This run uses the ASAP7 PDK with modified .lib files. The gates' delay, capacitance and power values were changed, so the results differ from those of the original ASAP7. The other PDK files (.lef, .gds, wire RC) are unchanged.

**config.mk**
```make
export PLATFORM = asap7
export DESIGN_NAME = sap_output_display
export DESIGN_NICKNAME = d
export VERILOG_FILES = /design/src/rtl/sap_output_display_pkg.sv /design/src/rtl/sap_output_display_bin2bcd_seq.sv /design/src/rtl/sap_output_display.sv
export SDC_FILE = /design/constraint.sdc
export NUM_CORES = 1
export LEC_CHECK = 0
export BUFFER_PORTS_ARGS = -buffer_cell BUFx3_ASAP7_75t_R
export CELL_PAD_IN_SITES_DETAIL_PLACEMENT = 0
export CELL_PAD_IN_SITES_GLOBAL_PLACEMENT = 2
export CORE_UTILIZATION = 46
export CORNER = TC
export CTS_BUF_LIST = BUFx4_ASAP7_75t_R BUFx8_ASAP7_75t_R
export CTS_CLUSTER_DIAMETER = 20
export DETAILED_ROUTE_END_ITERATION = 16
export PLACE_DENSITY_LB_ADDON = 0.05
export SETUP_SLACK_MARGIN = 50.0
export SLEW_MARGIN = 25
export SYNTH_ARGS = -nofsm -noshare
export SYNTH_HDL_FRONTEND = slang
export SYNTH_SLANG_ARGS = --single-unit
export TC_NLDM_LIB_FILES = /design/modified/asap7sc7p5t_AO_RVT_TT_nldm_211120.lib /design/modified/asap7sc7p5t_INVBUF_RVT_TT_nldm_220122.lib /design/modified/asap7sc7p5t_OA_RVT_TT_nldm_211120.lib /design/modified/asap7sc7p5t_SIMPLE_RVT_TT_nldm_211120.lib /design/modified/asap7sc7p5t_SEQ_RVT_TT_nldm_220123.lib
```
**constraint.sdc**
```tcl
# times in ps, capacitances in fF
create_clock -name CLK -period 462 [get_ports CLK]
set_input_delay 115.5 -clock CLK [delete_from_list [all_inputs] [get_ports CLK]]
set_output_delay 115.5 -clock CLK [all_outputs]
set_load 5 [all_outputs]
```
**src/rtl/sap_output_display_pkg.sv**
```systemverilog
// sap_output_display_pkg: shared segment patterns, converter states and BCD helpers.
package sap_output_display_pkg;
  typedef enum logic [1:0] {IDLE, SHIFT, DONE} state_t;
  localparam logic [6:0] SEG_BLANK = 7'b1111111;
  localparam logic [6:0] SEG_H     = 7'b0001001;
  // Patterns are {g,f,e,d,c,b,a}, active-low, for a common-anode display.
  function automatic logic [6:0] seg_digit(input logic [3:0] d);
    case (d)
      4'd0:    seg_digit = 7'b1000000;
      4'd1:    seg_digit = 7'b1111001;
      4'd2:    seg_digit = 7'b0100100;
      4'd3:    seg_digit = 7'b0110000;
      4'd4:    seg_digit = 7'b0011001;
      4'd5:    seg_digit = 7'b0010010;
      4'd6:    seg_digit = 7'b0000010;
      4'd7:    seg_digit = 7'b1111000;
      4'd8:    seg_digit = 7'b0000000;
      4'd9:    seg_digit = 7'b0010000;
      default: seg_digit = SEG_BLANK;
    endcase
  endfunction
  function automatic logic [3:0] add3(input logic [3:0] n);
    return n >= 4'd5 ? n + 4'd3 : n;
  endfunction
endpackage

```
**src/rtl/sap_output_display_bin2bcd_seq.sv**
```systemverilog
// sap_output_display_bin2bcd_seq: restartable double-dabble, one shift per cycle.
module sap_output_display_bin2bcd_seq
  import sap_output_display_pkg::*;
(
  input  logic        CLK,
  input  logic        rst,
  input  logic        start,
  input  logic [7:0]  bin_in,
  output logic        busy,
  output logic        done,
  output logic [11:0] bcd_out
);
  state_t      state;
  logic [2:0]  cnt;
  logic [7:0]  bin;
  logic [11:0] bcd;
  logic [19:0] nxt;
  assign nxt     = {add3(bcd[11:8]), add3(bcd[7:4]), add3(bcd[3:0]), bin} << 1;
  // A restart landing on the DONE cycle suppresses the result so it is never shown.
  assign done    = state == DONE && !start;
  assign bcd_out = bcd;
  always_ff @(posedge CLK or negedge rst) begin
    if (!rst) begin
      state <= IDLE;
      cnt   <= '0;
      bin   <= '0;
      bcd   <= '0;
      busy  <= 1'b0;
    end else if (start) begin
      state <= SHIFT;
      cnt   <= '0;
      bin   <= bin_in;
      bcd   <= '0;
      busy  <= 1'b1;
    end else begin
      case (state)
        SHIFT: begin
          {bcd, bin} <= nxt;
          cnt        <= cnt + 3'd1;
          state      <= cnt == 3'd7 ? DONE : SHIFT;
        end
        DONE: begin
          state <= IDLE;
          busy  <= 1'b0;
        end
        default: state <= IDLE;
      endcase
    end
  end
endmodule

```
**src/rtl/sap_output_display.sv**
```systemverilog
// sap_output_display: SAP-1 output register, BCD conversion and 4-digit multiplexed 7-seg scan.
module sap_output_display
  import sap_output_display_pkg::*;
#(
  parameter int REFRESH_DIV = 16
) (
  input  logic       CLK,
  input  logic       rst,
  input  logic       load_out,
  input  logic [7:0] bus_in,
  input  logic       hlt,
  output logic [7:0] out_reg,
  output logic       busy,
  output logic [6:0] seg,
  output logic [3:0] an
);
  localparam int CW = REFRESH_DIV > 2 ? $clog2(REFRESH_DIV) : 1;
  logic [CW-1:0] cnt;
  logic [1:0]    idx;
  logic [3:0]    hd, td, ud;
  logic [11:0]   bcd;
  logic          done, wrap;
  logic [6:0]    seg_nxt;
  sap_output_display_bin2bcd_seq u_conv (
    .CLK     (CLK),
    .rst     (rst),
    .start   (load_out),
    .bin_in  (bus_in),
    .busy    (busy),
    .done    (done),
    .bcd_out (bcd)
  );
  assign wrap = cnt == CW'(REFRESH_DIV - 1);
  // Leading zeros are blanked; the status digit only shows H while halted.
  always_comb
    seg_nxt = idx == 2'd0 ? seg_digit(ud) :
              idx == 2'd1 ? (hd == 4'd0 && td == 4'd0 ? SEG_BLANK : seg_digit(td)) :
              idx == 2'd2 ? (hd == 4'd0 ? SEG_BLANK : seg_digit(hd)) :
              hlt ? SEG_H : SEG_BLANK;
  always_ff @(posedge CLK or negedge rst) begin
    if (!rst) begin
      out_reg      <= '0;
      {hd, td, ud} <= '0;
      cnt          <= '0;
      idx          <= '0;
      seg          <= seg_digit(4'd0);
      an           <= 4'b1110;
    end else begin
      if (load_out) out_reg <= bus_in;
      if (done) {hd, td, ud} <= bcd;
      cnt <= wrap ? '0 : cnt + 1'b1;
      if (wrap) idx <= idx + 2'd1;
      seg <= seg_nxt;
      an  <= ~(4'b0001 << idx);
    end
  end
endmodule

```
**asap7_excerpts/config.mk**
```make
# Excerpt of asap7/config.mk
# A value set with ?= is a default, which the design's own settings replace.
export DONT_USE_CELLS          = *x1p*_ASAP7* *xp*_ASAP7*
export DONT_USE_CELLS          += SDF* ICG*
export PLACE_DENSITY ?= 0.60
export MIN_ROUTING_LAYER       ?= M2
export MIN_CLK_ROUTING_LAYER   ?= M4
export MAX_ROUTING_LAYER       ?= M7
```
**asap7_excerpts/tech.lef**
```lef
# Excerpt of asap7/lef/asap7_tech_1x_201209.lef
LAYER M1
  TYPE ROUTING ;
  DIRECTION VERTICAL ;
  PITCH 0.036 ;
  WIDTH 0.018 ;
END M1
LAYER M2
  TYPE ROUTING ;
  DIRECTION HORIZONTAL ;
  WIDTH 0.018 ;
  PITCH 0.045 0.036 ;
END M2
LAYER M3
  TYPE ROUTING ;
  DIRECTION VERTICAL ;
  PITCH 0.036 ;
  WIDTH 0.018 ;
END M3
LAYER M4
  TYPE ROUTING ;
  DIRECTION HORIZONTAL ;
  PITCH 0.048 ;
  WIDTH 0.024 ;
END M4
LAYER M5
  TYPE ROUTING ;
  DIRECTION VERTICAL ;
  PITCH 0.048 ;
  WIDTH 0.024 ;
END M5
LAYER M6
  TYPE ROUTING ;
  DIRECTION HORIZONTAL ;
  PITCH 0.064 ;
  WIDTH 0.032 ;
END M6
LAYER M7
  TYPE ROUTING ;
  DIRECTION VERTICAL ;
  PITCH 0.064 ;
  WIDTH 0.032 ;
  TYPE ROUTING ;
  DIRECTION VERTICAL ;
END M7
# Excerpt of asap7/lef/asap7sc7p5t_28_R_1x_220121a.lef
SITE asap7sc7p5t
  CLASS CORE ;
  SIZE 0.054 BY 0.270 ;
END asap7sc7p5t
```
**asap7_excerpts/setRC.tcl**
```tcl
# Excerpt of asap7/setRC.tcl
# Resistance in kohm and capacitance in fF, per um of wire. Final timing uses extracted values instead.
set_layer_rc -layer M2 -resistance 4.62311E-02 -capacitance 1.84542E-01
set_layer_rc -layer M3 -resistance 3.63251E-02 -capacitance 1.53955E-01
set_layer_rc -layer M4 -resistance 2.03083E-02 -capacitance 1.89434E-01
set_layer_rc -layer M5 -resistance 1.93005E-02 -capacitance 1.71593E-01
set_layer_rc -layer M6 -resistance 1.18619E-02 -capacitance 1.76146E-01
set_layer_rc -layer M7 -resistance 1.25311E-02 -capacitance 1.47030E-01
set_wire_rc -signal -resistance 3.23151E-02 -capacitance 1.73323E-01
set_wire_rc -clock -resistance 5.13971E-02 -capacitance 1.44549E-01
```
**asap7_excerpts/modified/cells.lib**
```liberty
/* Modified .lib (not the original ASAP7 values) */
/* An excerpt, not the whole library; the values are the modified ones that the flow read. It holds,
   for a selection of cell families, the type with the most instances after synthesis of the first
   run. It also covers part of the worst setup path after synthesis of the first run. Some of that
   path's arcs have their delay table, with only the index points near the path's slews and loads.
   Further tables are examples, with their first few index points only. All files have the units and
   conditions of the first. Other cells, attributes and tables are omitted. */
/* /design/modified/asap7sc7p5t_AO_RVT_TT_nldm_211120.lib (modified) */
library (asap7sc7p5t_AO_RVT_TT_nldm_211120) {
  delay_model : table_lookup;
  capacitive_load_unit (1,ff);
  leakage_power_unit : "1pW";
  time_unit : "1ps";
  voltage_unit : "1V";
  nom_voltage : 0.7;
  lu_table_template (delay_template_7x7_x1) {
    variable_1 : input_net_transition;
    variable_2 : total_output_net_capacitance;
  }
  cell (AO21x1_ASAP7_75t_R) {
    area : 0.08748;
    leakage_power () {
      value : 77.6531;
    }
    pin (Y) {
      direction : output;
      function : "(A1 * A2) + (B)";
      timing () {
        related_pin : "A1";
        timing_sense : positive_unate;
        timing_type : combinational;
        cell_rise (delay_template_7x7_x1) {
          index_1 ("5, 10, 20");
          index_2 ("0.72, 1.44, 2.88");
          values ( \
            "17.8382, 21.3394, 27.7014", \
            "19.0235, 22.523, 28.8792", \
            "21.2007, 24.7039, 31.0731" \
          );
        }
      }
    }
    pin (A1) {
      direction : input;
      capacitance : 0.606067;
    }
    pin (A2) {
      direction : input;
      capacitance : 0.621322;
    }
    pin (B) {
      direction : input;
      capacitance : 0.622103;
    }
  }
}
/* /design/modified/asap7sc7p5t_INVBUF_RVT_TT_nldm_220122.lib (modified) */
library (asap7sc7p5t_INVBUF_RVT_TT_nldm_211120) {
  lu_table_template (delay_template_7x7_x1) {
    variable_1 : input_net_transition;
    variable_2 : total_output_net_capacitance;
  }
  cell (BUFx2_ASAP7_75t_R) {
    area : 0.0729;
    leakage_power () {
      value : 54.5704;
    }
    pin (Y) {
      direction : output;
      function : "A";
      timing () {
        related_pin : "A";
        timing_sense : positive_unate;
        timing_type : combinational;
        cell_rise (delay_template_7x7_x1) {
          index_1 ("20, 40, 80");
          index_2 ("5.76, 11.52, 23.04");
          values ( \
            "41.9417, 57.2431, 87.6695", \
            "49.3735, 64.7403, 95.0886", \
            "59.338, 74.7874, 105.207" \
          );
        }
      }
    }
    pin (A) {
      direction : input;
      capacitance : 0.657163;
    }
  }
  cell (BUFx3_ASAP7_75t_R) {
    area : 0.08748;
    pin (Y) {
      direction : output;
      function : "A";
      timing () {
        related_pin : "A";
        timing_sense : positive_unate;
        timing_type : combinational;
        cell_fall (delay_template_7x7_x1) {
          index_1 ("5, 10");
          index_2 ("2.88, 5.76, 11.52");
          values ( \
            "25.0927, 30.0918, 38.9363", \
            "27.3533, 32.3504, 41.2249" \
          );
        }
      }
    }
    pin (A) {
      direction : input;
      capacitance : 0.774396;
    }
  }
  cell (INVx1_ASAP7_75t_R) {
    area : 0.04374;
    leakage_power () {
      value : 30.1837;
    }
    pin (Y) {
      direction : output;
      function : "!A";
    }
    pin (A) {
      direction : input;
      capacitance : 0.719116;
    }
  }
  cell (INVx2_ASAP7_75t_R) {
    area : 0.05832;
    pin (Y) {
      direction : output;
      function : "!A";
      timing () {
        related_pin : "A";
        timing_sense : negative_unate;
        timing_type : combinational;
        cell_rise (delay_template_7x7_x1) {
          index_1 ("20, 40, 80");
          index_2 ("5.76, 11.52");
          values ( \
            "20.3649, 31.4706", \
            "27.255, 38.8082", \
            "37.3383, 52.7916" \
          );
        }
      }
    }
    pin (A) {
      direction : input;
      capacitance : 1.38366;
    }
  }
}
/* /design/modified/asap7sc7p5t_OA_RVT_TT_nldm_211120.lib (modified) */
library (asap7sc7p5t_OA_RVT_TT_nldm_211120) {
  lu_table_template (delay_template_7x7_x1) {
    variable_1 : input_net_transition;
    variable_2 : total_output_net_capacitance;
  }
  power_lut_template (power_template_7x7_x1) {
    variable_1 : input_transition_time;
    variable_2 : total_output_net_capacitance;
  }
  cell (OA21x2_ASAP7_75t_R) {
    area : 0.10206;
    pin (Y) {
      direction : output;
      function : "(A1 * B) + (A2 * B)";
      timing () {
        related_pin : "A2";
        timing_sense : positive_unate;
        timing_type : combinational;
        cell_rise (delay_template_7x7_x1) {
          index_1 ("40, 80");
          index_2 ("1.44, 2.88");
          values ( \
            "27.1075, 30.4523", \
            "33.3945, 36.7647" \
          );
        }
      }
    }
    pin (A1) {
      direction : input;
      capacitance : 0.704449;
    }
    pin (A2) {
      direction : input;
      capacitance : 0.742812;
    }
    pin (B) {
      direction : input;
      capacitance : 0.727271;
    }
  }
  cell (OAI21x1_ASAP7_75t_R) {
    area : 0.11664;
    leakage_power () {
      value : 60.2366;
    }
    pin (Y) {
      direction : output;
      function : "(!A1 * !A2) + (!B)";
      internal_power () {
        related_pin : "B";
        when : "(!A1 * A2)";
        rise_power (power_template_7x7_x1) {
          index_1 ("5, 10, 20");
          index_2 ("0.72, 1.44, 2.88");
          values ( \
            "0.319615, 0.323048, 0.328564", \
            "0.310305, 0.316522, 0.318782", \
            "0.30626, 0.308077, 0.315244" \
          );
        }
      }
    }
    pin (A1) {
      direction : input;
      capacitance : 1.41275;
    }
    pin (A2) {
      direction : input;
      capacitance : 1.20967;
    }
    pin (B) {
      direction : input;
      capacitance : 1.58838;
    }
  }
}
/* /design/modified/asap7sc7p5t_SIMPLE_RVT_TT_nldm_211120.lib (modified) */
library (asap7sc7p5t_SIMPLE_RVT_TT_nldm_211120) {
  lu_table_template (delay_template_7x7_x1) {
    variable_1 : input_net_transition;
    variable_2 : total_output_net_capacitance;
  }
  power_lut_template (power_template_7x7_x1) {
    variable_1 : input_transition_time;
    variable_2 : total_output_net_capacitance;
  }
  cell (AND3x1_ASAP7_75t_R) {
    area : 0.08748;
    leakage_power () {
      value : 67.5092;
    }
    pin (Y) {
      direction : output;
      function : "(A * B * C)";
      timing () {
        related_pin : "B";
        timing_sense : positive_unate;
        timing_type : combinational;
        cell_rise (delay_template_7x7_x1) {
          index_1 ("20, 40");
          index_2 ("0.72, 1.44, 2.88");
          values ( \
            "37.9611, 43.3146, 52.5933", \
            "43.5684, 49.1053, 58.5253" \
          );
        }
      }
    }
    pin (A) {
      direction : input;
      capacitance : 0.513087;
    }
    pin (B) {
      direction : input;
      capacitance : 0.481123;
    }
    pin (C) {
      direction : input;
      capacitance : 0.480492;
    }
  }
  cell (NAND2x1_ASAP7_75t_R) {
    area : 0.08748;
    leakage_power () {
      value : 39.2313;
    }
    pin (Y) {
      direction : output;
      function : "(!A) + (!B)";
      timing () {
        related_pin : "A";
        timing_sense : negative_unate;
        timing_type : combinational;
        cell_rise (delay_template_7x7_x1) {
          index_1 ("5, 10");
          index_2 ("0.72, 1.44");
          values ( \
            "12.6601, 16.2764", \
            "14.7528, 18.4879" \
          );
        }
      }
      internal_power () {
        related_pin : "B";
        rise_power (power_template_7x7_x1) {
          index_1 ("5, 10, 20");
          index_2 ("0.72, 1.44");
          values ( \
            "0.31411, 0.326605", \
            "0.301753, 0.311542", \
            "0.289528, 0.296977" \
          );
        }
      }
    }
    pin (A) {
      direction : input;
      capacitance : 1.17832;
    }
    pin (B) {
      direction : input;
      capacitance : 1.17849;
    }
  }
  cell (NOR2x1_ASAP7_75t_R) {
    area : 0.08748;
    leakage_power () {
      value : 30.3632;
    }
    pin (Y) {
      direction : output;
      function : "(!A * !B)";
      timing () {
        related_pin : "A";
        timing_sense : negative_unate;
        timing_type : combinational;
        cell_rise (delay_template_7x7_x1) {
          index_1 ("5, 10, 20");
          index_2 ("0.72, 1.44");
          values ( \
            "15.0987, 19.6631", \
            "17.5449, 22.1452", \
            "21.4286, 26.5476" \
          );
        }
      }
    }
    pin (A) {
      direction : input;
      capacitance : 1.19162;
    }
    pin (B) {
      direction : input;
      capacitance : 1.21044;
    }
  }
  cell (OR3x1_ASAP7_75t_R) {
    area : 0.08748;
    leakage_power () {
      value : 70.1384;
    }
    pin (Y) {
      direction : output;
      function : "(A) + (B) + (C)";
      timing () {
        related_pin : "A";
        timing_sense : positive_unate;
        timing_type : combinational;
        cell_rise (delay_template_7x7_x1) {
          index_1 ("5, 10, 20");
          index_2 ("0.72, 1.44");
          values ( \
            "16.4978, 20.2926", \
            "18.5757, 22.3633", \
            "22.1407, 25.9375" \
          );
        }
      }
    }
    pin (A) {
      direction : input;
      capacitance : 0.63883;
    }
    pin (B) {
      direction : input;
      capacitance : 0.597307;
    }
    pin (C) {
      direction : input;
      capacitance : 0.597616;
    }
  }
  cell (TIEHIx1_ASAP7_75t_R) {
    area : 0.04374;
    leakage_power () {
      value : 0.499795;
    }
    pin (H) {
      direction : output;
      function : "1";
    }
  }
  cell (XOR2x2_ASAP7_75t_R) {
    area : 0.16038;
    leakage_power () {
      value : 134.005;
    }
    pin (Y) {
      direction : output;
      function : "(A * !B) + (!A * B)";
      timing () {
        related_pin : "A";
        timing_sense : positive_unate;
        timing_type : combinational;
        when : "!B";
        cell_rise (delay_template_7x7_x1) {
          index_1 ("5, 10");
          index_2 ("1.44, 2.88");
          values ( \
            "32.9242, 38.508", \
            "34.6483, 40.2283" \
          );
        }
      }
    }
    pin (A) {
      direction : input;
      capacitance : 0.884004;
    }
    pin (B) {
      direction : input;
      capacitance : 0.93315;
    }
  }
}
/* /design/modified/asap7sc7p5t_SEQ_RVT_TT_nldm_220123.lib (modified) */
library (asap7sc7p5t_SEQ_RVT_TT_nldm_220123) {
  lu_table_template (delay_template_7x7) {
    variable_1 : input_net_transition;
    variable_2 : total_output_net_capacitance;
  }
  power_lut_template (passive_power_template_7x1) {
    variable_1 : input_transition_time;
  }
  cell (DFFASRHQNx1_ASAP7_75t_R) {
    area : 0.37908;
    leakage_power () {
      value : 109.651;
    }
    pin (QN) {
      direction : output;
      function : "IQN";
      timing () {
        related_pin : "CLK";
        timing_sense : non_unate;
        timing_type : rising_edge;
        cell_rise (delay_template_7x7) {
          index_1 ("5, 10");
          index_2 ("0.72, 1.44");
          values ( \
            "55.9017, 61.5551", \
            "57.7817, 63.4332" \
          );
        }
      }
    }
    pin (CLK) {
      direction : input;
      capacitance : 0.398093;
      internal_power () {
        when : "(!D * !RESETN * !SETN * !QN)";
        rise_power (passive_power_template_7x1) {
          index_1 ("5, 10");
          values ( \
            "0.248323, 0.24562" \
          );
        }
      }
    }
    pin (D) {
      direction : input;
      capacitance : 0.483044;
    }
    pin (RESETN) {
      direction : input;
      capacitance : 0.636219;
    }
    pin (SETN) {
      direction : input;
      capacitance : 0.928327;
    }
    ff (IQN,IQNN) {
      clear : "!SETN";
      clocked_on : "CLK";
      next_state : "!D";
      preset : "!RESETN";
    }
  }
}
```
(results with the modified .lib)
==> The excerpt's cells in the synthesized netlist of the first run <==
{ "synth_cell_usage": {"columns": ["cell", "n", "area_um2"], "rows": [
  ["DFFASRHQNx1", 63, 23.882],
  ["INVx1", 41, 1.793],
  ["NAND2x1", 40, 3.499],
  ["AO21x1", 34, 2.974],
  ["OAI21x1", 28, 3.266],
  ["OA21x2", 25, 2.552],
  ["AND3x1", 16, 1.400],
  ["BUFx2", 14, 1.021],
  ["OR3x1", 13, 1.137],
  ["XOR2x2", 7, 1.123],
  ["NOR2x1", 5, 0.437],
  ["BUFx3", 4, 0.350],
  ["INVx2", 1, 0.058],
  ["TIEHIx1", 1, 0.044],
  ["other types (21)", 68, 8.179],
  ["all cells", 360, 51.715]
]} }

==> Worst setup path after synthesis of the first run, arc by arc <==
OpenSTA, ideal clock, no wires.
{ "synth_path_start": {"kind": "input to register", "input_arrival_ps": 115.5} }
{ "synth_arcs": {"columns": ["cell", "pins", "edges", "in_slew_ps", "fanout", "output_load_fF", "arc_delay_ps"], "rows": [
  ["BUFx3", "A->Y", "fall->fall", 0.0, 9, 6.49, 28.9],
  ["INVx2", "A->Y", "fall->rise", 25.4, 10, 5.85, 22.4],
  ["AND3x1", "B->Y", "rise->rise", 29.5, 3, 1.89, 49.0],
  ["BUFx2", "A->Y", "rise->rise", 33.0, 10, 7.42, 51.2],
  ["OA21x2", "A2->Y", "rise->rise", 48.3, 1, 0.48, 26.2]
]} }
{ "synth_path_end": {"arrival_time_ps": 293.2, "t_required_ps": 441.6, "setup_slack_ps": 148.4} }

(results with the modified .lib)
==> out/metrics.csv, run 1 <==
metric,value,unit
outcome,"complete, no violations",
syn_area_per_cell,0.144,µm²
crit path time final,339,ps
core area,108,µm²
CTS Buf Count,9,
cell area after synthesis,51.7,µm²
H-tree depth,3,
Initial DRC Count,111,
root cell of the clock tree,BUFx4,
post-CTS sizing,0,
"slowest stage cell, crit path",DFFASRHQNx1,
vias in the first global route,3117,
detailed-route wire length,852,µm
Routed Antenna Nets,0,
final setup fails,0,
Worst path max stage delay,75,ps
Crit path max-delay family,buffers and inverters,
Post-CTS Hold Fix Bufs,0,
worst vdd ir,1.75,mV
Final TNS setup,0,ps
n_diodes,0,
WHS Path Cells,2,
drt first pass iters,3,
# rows,38,
reg-to-reg startpoint,u_conv.state[0],
final period utilization,73.3,%
synth unique cells,35,
ys async rst share,100,%
synthesized instance count,360,
port bufs,31,
CP endpoint kind,flip-flop,
reg-to-reg critical path endpoint,u_conv.bcd_out[1],
"critical path fanouts, max",11,
GR Overflow Total,0,
die height,12.6,µm
Die W,12.6,µm
Worst R2R Path Depth,6,
worst slew margin relative to its limit,49.0,%
ys flop type,DFFASRHQNx1,
Tot GR Track Use,6.82,%
share of layout cells above drive strength 1,26.2,%
endpoints failing hold,0,
"setup slack, reg-to-reg",123,ps
final slew viol count,0,
drt wl/cell,1.62,µm
Worst Setup Start Kind,flip-flop,
die area,159,µm²
register area share after synthesis,46.2,%
largest net degree at the start of global routing,46,
CTS tree,built,
CP Data Required Time,526,ps
Seq cells post-synth,63,
drt via density,6.39,
placed cell count,509,
end-of-flow core utilization,54.6,%
crit path buf inv count,2,
Boundary Pins,32,
Placer Congestion,0.513,
LEAKAGE,20.7,nW
HP Class,input port to flip-flop,
first-pass GRT wire length,1.43,mm
DR vias,3360,
Hold Slack,49.9,ps
Residual DRC,0,
hold endpoint,out_reg[2],
Final Skew,4.64,ps
final net count,458,
Layout Cells excl Fill,526,
initial core utilization,47.9,%
max reg flops,12,
most frequent cells in the layout,"63 x DFFASRHQNx1, 63 x TIEHIx1, 44 x INVx1, 40 x NAND2x1, 35 x BUFx3",
RSZ-0062 raised after global routing,false,
Tot Pwr,287,µW
Filler cells,608,
crit path cell chain,"INVx1, NAND2x1, BUFx3, OR3x1, AO21x1, OAI21x1",
Hold Path Origin,bus_in[2],
critical path depth in cells,6,
setup bufs post-CTS,0,
P per Cell Area,4870,nW/µm²
critical path arrival,403,ps
Max-cap violations,0,
Worst-Margin Slew,163,ps
Area Growth Syn to Fin,14.1,%
Longest Clk Path Bufs,2,
Ys Warns,1,
Detailed Place HPWL,613,µm
Clock Sinks,63,
FMAX,2950,MHz
clock latency on the worst-skew pair,85,ps
clk slew on worst S/H paths,25,ps
CP Class,flip-flop to flip-flop,
[cells in the mapped netlist (all sizes together) (5+ instances only)]
master     count  area share, %
NAND2         40            6.8
OR3           13            2.2
AND3          17            3.1
DFFASRHQN     63             46
AO21          34            5.8
INV           43            3.7
AND2          11            1.9
OA211         12            2.7
NOR2           5           0.85
XOR2           7            2.2
BUF           23            4.2
OR2            8            1.4
OAI21         28            6.3
OA21          25            4.9
AOI21          9            2.0
[report_power, final]
part	leakage (nW)	switching (mW)	internal (mW)
combinational	16.1	0.0304	0.0274
clock	0.618	0.0503	0.0541
sequential	4.01	0.0111	0.114
total	20.7	0.0918	0.195
[through the flow]
| step | cell area, µm² | setup slack [ps] |
|---|---|---|
| after floorplan | 54.4 | 148 |
| after global placement | 57.5 | 57.1 |
| after detailed placement | 57.5 | 55.8 |
| after CTS | 58.8 | 111 |
| after global routing | 59.0 | 113 |
| final | 59.0 | 123 |
[logic make-up after synthesis]
group,after synthesis,synth area share (%)
flops,63,46.2
compound gates,124,26.3
buf+inv,66,7.89
xor+xnor,8,2.48
other cells,1,0.0846
simple gates,98,17.1
[layer usage]
layer	routed length [µm]	vias up	track usage (%)	part of all wire, %
M4	46	22	2.05	5.4
M2	340	1914	14.5	40
M7	0	-	0	0
M6	0	0	0	0
M5	25	0	2.80	2.9
M3	439	101	14.1	52
M1	-	1323	-	-
[cell type report]
class	instances	area, µm²	area share [%]
tap	76	2.22	3.75
multi-input combinational	230	23.7	40.2
clock buffer	12	1.22	2.08
sequential	63	23.9	40.5
inverter	43	1.92	3.26
timing repair buffer	36	3.18	5.39
tie	63	2.76	4.67
clock inverter	3	0.131	0.222
[worst max-delay path by stage]
stage / from / endpoint / slack [ps]
4_1_cts: u_conv.state[0] / u_conv.bcd_out[1] / 111
3_5_place_dp: load_out / td[0] / 56
2_1_floorplan: load_out / hd[1] / 148
5_1_grt: u_conv.state[0] / u_conv.bcd_out[1] / 113
6_report: u_conv.state[0] / u_conv.bcd_out[1] / 123
3_3_place_gp: load_out / td[0] / 57
Power figures use the tool's default switching activity.
==> inputs of run 2 (changes only) <==
Settings changed: CORE_UTILIZATION 46 to 38.
Clock period 462 ps to 292 ps, I/O delays scaled along.
(results with the modified .lib)
==> out/metrics.csv, run 2 (same netlist as run 1, synthesis figures left out) <==
metric,value,unit,change
"critical path fanouts, max",5,,-6
FMAX,3480,MHz,+18%
CP Data Required Time,366,ps,-160 ps
post-place setup slack,-6.37,ps,-62.2 ps
RSZ-0062 raised after global routing,true,,
Crit path max-delay family,simple AND/OR/NAND/NOR gates,,
Final Skew,5.39,ps,+0.746 ps
core area,132,µm²,+22%
Worst setup startpoint,hd[2],,
HP Class,input port to asynchronous set/reset pin,,
Clock Sinks,63,,unchanged
endpoints failing hold,0,,unchanged
share of layout cells above drive strength 1,37.1,%,+11 points
port bufs,31,,unchanged
Tot Pwr,495,µW,+72%
CTS tree,built,,
drt first pass iters,3,,unchanged
LEAKAGE,27.0,nW,+31%
wl on M2,395,µm,+16%
CP Class,flip-flop to flip-flop,,
largest net degree at the start of global routing,41,,-11%
final period utilization,98.5,%,+25 points
final net count,516,,+13%
final setup fails,0,,unchanged
Die W,13.7,µm,+8.4%
root cell of the clock tree,BUFx4,,
GR Overflow Total,0,,unchanged
outcome,"complete, no violations",,
Boundary Pins,32,,unchanged
Initial DRC Count,74,,-33%
Worst Setup Start Kind,flip-flop,,
Tot GR Track Use,7.06,%,+0.24 points
Routed Antenna Nets,0,,unchanged
n_diodes,0,,unchanged
initial core utilization,39.3,%,-8.6 points
P per Cell Area,7430,nW/µm²,+53%
"slowest stage cell, crit path",DFFASRHQNx1,,
Detailed Place HPWL,707,µm,+15%
M3 wire len,532,µm,+21%
reg-to-reg startpoint,hd[2],,
area post-placement,61.1,µm²,+6.4%
drt via density,6.08,,-4.8%
Final WS setup,4.35,ps,-119 ps
DR vias,3608,,+7.4%
max reg flops,12,,unchanged
die height,13.7,µm,+8.4%
final slew viol count,0,,unchanged
# rows,42,,+11%
crit path cell chain,"AND3x4, AND5x2, OA21x2, OA21x2, AO221x2",,
first-pass GRT wire length,1.63,mm,+14%
crit path buf inv count,0,,-2
detailed-route wire length,1.01,mm,+19%
vias in the first global route,3354,,+7.6%
critical path arrival,362,ps,-41 ps
CP endpoint kind,flip-flop,,
drt wl/cell,1.70,µm,+5.2%
most frequent cells in the layout,"74 x BUFx3, 63 x DFFASRHQNx1, 63 x TIEHIx1, 40 x INVx1, 36 x NAND2x1",,
Final TNS setup,0,ps,unchanged
worst slew margin relative to its limit,48.9,%,-0.15 points
worst vdd ir,2.75,mV,+58%
H-tree depth,3,,unchanged
fin area,66.6,µm²,+13%
clk slew on worst S/H paths,27,ps,+2 ps
Area Growth Syn to Fin,28.8,%,
Worst path most repeated cell,OA21x2,,
Longest Clk Path Bufs,2,,unchanged
Residual DRC,0,,unchanged
clock latency on the worst-skew pair,88,ps,+2 ps
Max-cap violations,0,,unchanged
Worst-Margin Slew,164,ps,+0.483 ps
crit path time final,288,ps,-50.9 ps
Hold Slack,6.09,ps,-43.8 ps
"commonest non-fill, non-tap cell in the layout",BUFx3,,
WL M4,56,µm,+22%
CTS Buf Count,9,,unchanged
die area,187,µm²,+18%
Worst path max stage delay,96,ps,+22 ps
Placer Congestion,0.503,,-1.9%
[run 2: metal layers]
layer / up-vias / GRT usage, % / part of all wire (%)
M5: 0 / 2.23 / 2.6
M2: 2044 / 14.9 / 39
M4: 24 / 2.55 / 5.5
M1: 1441 / - / -
M7: - / 0 / 0
M3: 99 / 14.8 / 53
M6: 0 / 0 / 0
[run 2: final cells by class]
type	instances	area, µm²
Tap cell	84	2.45
Inverter	43	2.03
Multi-Input combinational cell	231	24.7
Timing Repair Buffer	93	9.26
Clock buffer	12	1.37
Clock inverter	4	0.190
Tie cell	63	2.76
Fill cell	721	65.0
Sequential cell	63	23.9
[run 2: where the power goes]
group / leakage [nW] / total [mW] / switching (mW) / internal (mW)
Clock: 0.744 / 0.185 / 0.0864 / 0.0987
Combinational: 22.3 / 0.115 / 0.0568 / 0.0585
Sequential: 4.01 / 0.194 / 0.0142 / 0.180
Total: 27.0 / 0.495 / 0.157 / 0.337
[run 2: stage by stage]
| step | cells | util [%] |
|---|---|---|
| finish | 593 | 50.6 |
| global route | 593 | 50.6 |
| CTS | 584 | 49.7 |
| detailed placement | 546 | 46.4 |
| global placement | 546 | 46.4 |
| floorplan | 422 | - |
[run 2: path summary, 6_finish.rpt]
kind | endpoint | slack [ps] | cells after the start
setup / recovery | seg[1] | 4 | 5
hold / removal | u_conv.bcd_out[0] | 6 | 1
setup reg to reg | seg[1] | 4 | 5
hold reg to reg | u_conv.bin[0] | 61 | 1
max in group asynchronous | u_conv.bcd_out[7] | 176 | 2
min in group CLK | u_conv.bin[1] | 11 | 3
[run 2: worst register-to-register path, stage by stage, from the launching register on]
cell and delay [ps]:
DFFASRHQNx1 96, AND3x4 65, AND5x2 52, OA21x2 21, OA21x2 18, AO221x2 21
[run 2: what timing repair did]
| item | 4_1_cts | 5_1_grt |
|---|---|---|
| setup buffers | 18 | 7 |
| cloned | 4 | 1 |
| endpoints found under the setup margin | 46 | 52 |
| hold endpoints to repair | 0 | 2 |
| hold buffers | 0 | 1 |
| pin swaps | 16 | 10 |
| resized for setup | 15 | 10 |
==> inputs of run 3 (changes only) <==
Settings changed: CORE_UTILIZATION 38 to 46.
Clock period 292 ps to 350 ps, I/O delays scaled along.
(results with the modified .lib)
==> out/metrics.csv, run 3 (same netlist as run 1, synthesis figures left out) <==
metric,value,unit,change
Boundary Pins,32,,unchanged
largest net degree at the start of global routing,44,,+7.3%
worst slew margin relative to its limit,48.4,%,-0.43 points
outcome,"complete, no violations",,
final net count,476,,-7.8%
setup bufs post-CTS,8,,-10
Tot GR Track Use,6.81,%,-0.25 points
die height,12.6,µm,-7.8%
Max-cap violations,0,,unchanged
crit path time final,296,ps,
endpoints failing hold,0,,unchanged
first-pass GRT wire length,1.45,mm,-11%
root cell of the clock tree,BUFx4,,
vias in the first global route,3224,,-3.9%
FMAX,3380,MHz,
max reg flops,12,,unchanged
CTS tree,built,,
Area Growth Syn to Fin,17.5,%,
clock latency on the worst-skew pair,86,ps,-2 ps
wl on M2,331,µm,-16%
worst vdd ir,2.50,mV,-9.2%
share of layout cells above drive strength 1,29.1,%,-8.1 points
CTS Buf Count,9,,unchanged
core area,108,µm²,-18%
CP Data Required Time,263,ps,-103 ps
Worst R2R Path Depth,5,,unchanged
M3 wire len,462,µm,-13%
WL M4,52,µm,-7.1%
fin area,60.7,µm²,-8.8%
initial core utilization,47.9,%,+8.6 points
Psw,123,µW,-22%
reg-to-reg critical path endpoint,seg[3],,
"setup slack, reg-to-reg",58,ps,+53 ps
post-CTS sizing,0,,-15
Final Skew,4.95,ps,-0.437 ps
Final TNS setup,0,ps,unchanged
HP Class,input port to flip-flop,,
P per Cell Area,6360,nW/µm²,-14%
Longest Clk Path Bufs,2,,unchanged
Clock Power Share,35.8,%,-1.6 points
sequential share of power,42.2,%,+2.9 points
Hold Path Origin,bus_in[2],,
total internal power,263,µW,-22%
GR Overflow Total,0,,unchanged
n_diodes,0,,unchanged
drt first pass iters,4,,+1
CP Class,flip-flop to output pin,,
Worst-Margin Slew,165,ps,+1.39 ps
"critical path fanouts, max",2,,-3
Sw Share,31.9,%,+0.050 points
Post-CTS Hold Fix Bufs,0,,unchanged
die area,159,µm²,-15%
CP endpoint kind,output pin,,
Residual DRC,0,,unchanged
# rows,38,,-9.5%
most frequent cells in the layout,"63 x DFFASRHQNx1, 63 x TIEHIx1, 51 x BUFx3, 44 x INVx1, 40 x NAND2x1",,
Placer Congestion,0.512,,+1.7%
clk slew on worst S/H paths,25,ps,about the same
Detailed Place HPWL,630,µm,-11%
final period utilization,84.6,%,
Clock Sinks,63,,unchanged
final slew viol count,0,,unchanged
Worst Setup Start Kind,flip-flop,,
Routed Antenna Nets,0,,unchanged
Initial DRC Count,134,,+81%
Gate power share,22.0,%,-1.3 points
Filler cells,590,,-18%
area post-placement,58.5,µm²,-4.3%
Die W,12.6,µm,-7.8%
drt wl/cell,1.58,µm,-7.1%
WHS Path Cells,2,,
port bufs,31,,unchanged
final setup fails,0,,unchanged
drt via density,6.24,,+2.6%
DR vias,3397,,-5.8%
hold endpoint,out_reg[2],,
reg-to-reg startpoint,hd[0],,
RSZ-0062 raised after global routing,true,,
detailed-route wire length,861,µm,-15%
H-tree depth,3,,unchanged
critical path arrival,209,ps,-153 ps
LEAKAGE,21.8,nW,-19%
[run 3: cell count changes in the layout (fill, tap and decap cells not counted), sizes merged]
cell / previous run / this run
BUF: 105 / 66
INV: 47 / 46
AND2: 12 / 11
[run 3: critical path, stage by stage, from the launching register on]
cell	delay, ps
DFFASRHQNx1	74
INVx1	15
BUFx3	33
[run 3: cell type report]
class	count	area, µm²	share of cell area (%)
Sequential cell	63	23.9	39.3
Clock buffer	12	1.22	2.02
Tie cell	63	2.76	4.54
Multi-Input combinational cell	230	23.7	39.0
Tap cell	76	2.22	3.65
Clock inverter	3	0.131	0.216
Inverter	43	1.92	3.17
Timing Repair Buffer	54	4.90	8.07
[run 3: worst max path at each step]
stage                 endpoint  startpoint  cells past startpoint
floorplan               seg[1]       hd[0]                      6
global placement         td[0]    load_out                      6
detailed placement       td[0]    load_out                      6
CTS                     seg[3]       hd[1]                      5
global route        out_reg[7]  out_reg[7]                      2
finish              out_reg[7]  out_reg[7]                      2
[run 3: power by group through the flow]
stage,clock network [mW],registers [mW],logic [mW]
3_5_place_dp,0,0.168,0.0796
4_1_cts,0.141,0.163,0.0844
2_1_floorplan,0,0.163,0.0681
6_report,0.138,0.163,0.0851
3_3_place_gp,0,0.168,0.0794
5_1_grt,0.147,0.164,0.0893
[run 3: metrics by stage]
| step | hold WS, ps | power [mW] | worst slack [ps] | cells | utilization [%] |
|---|---|---|---|---|---|
| finish | 21.7 | 0.386 | 53.9 | 544 | 56.2 |
| CTS | 19.1 | 0.389 | 48.0 | 542 | 56.1 |
| global route | 15.7 | 0.400 | 42.4 | 544 | 56.2 |
| floorplan | 58.4 | 0.231 | 61.5 | 422 | - |
| global placement | 61.0 | 0.247 | 22.0 | 519 | 54.2 |
| detailed placement | 61.9 | 0.248 | 20.9 | 519 | 54.2 |
[run 3: per-layer routing]
layer  vias to the layer above  share of wire [%]  GRT usage, %
M5                           0                1.7          1.86
M7                           -                  0             0
M4                          17                6.0          2.51
M6                           0                  0             0
M3                         111                 54          14.8
M1                        1359                  -             -
M2                        1910                 38          14.0
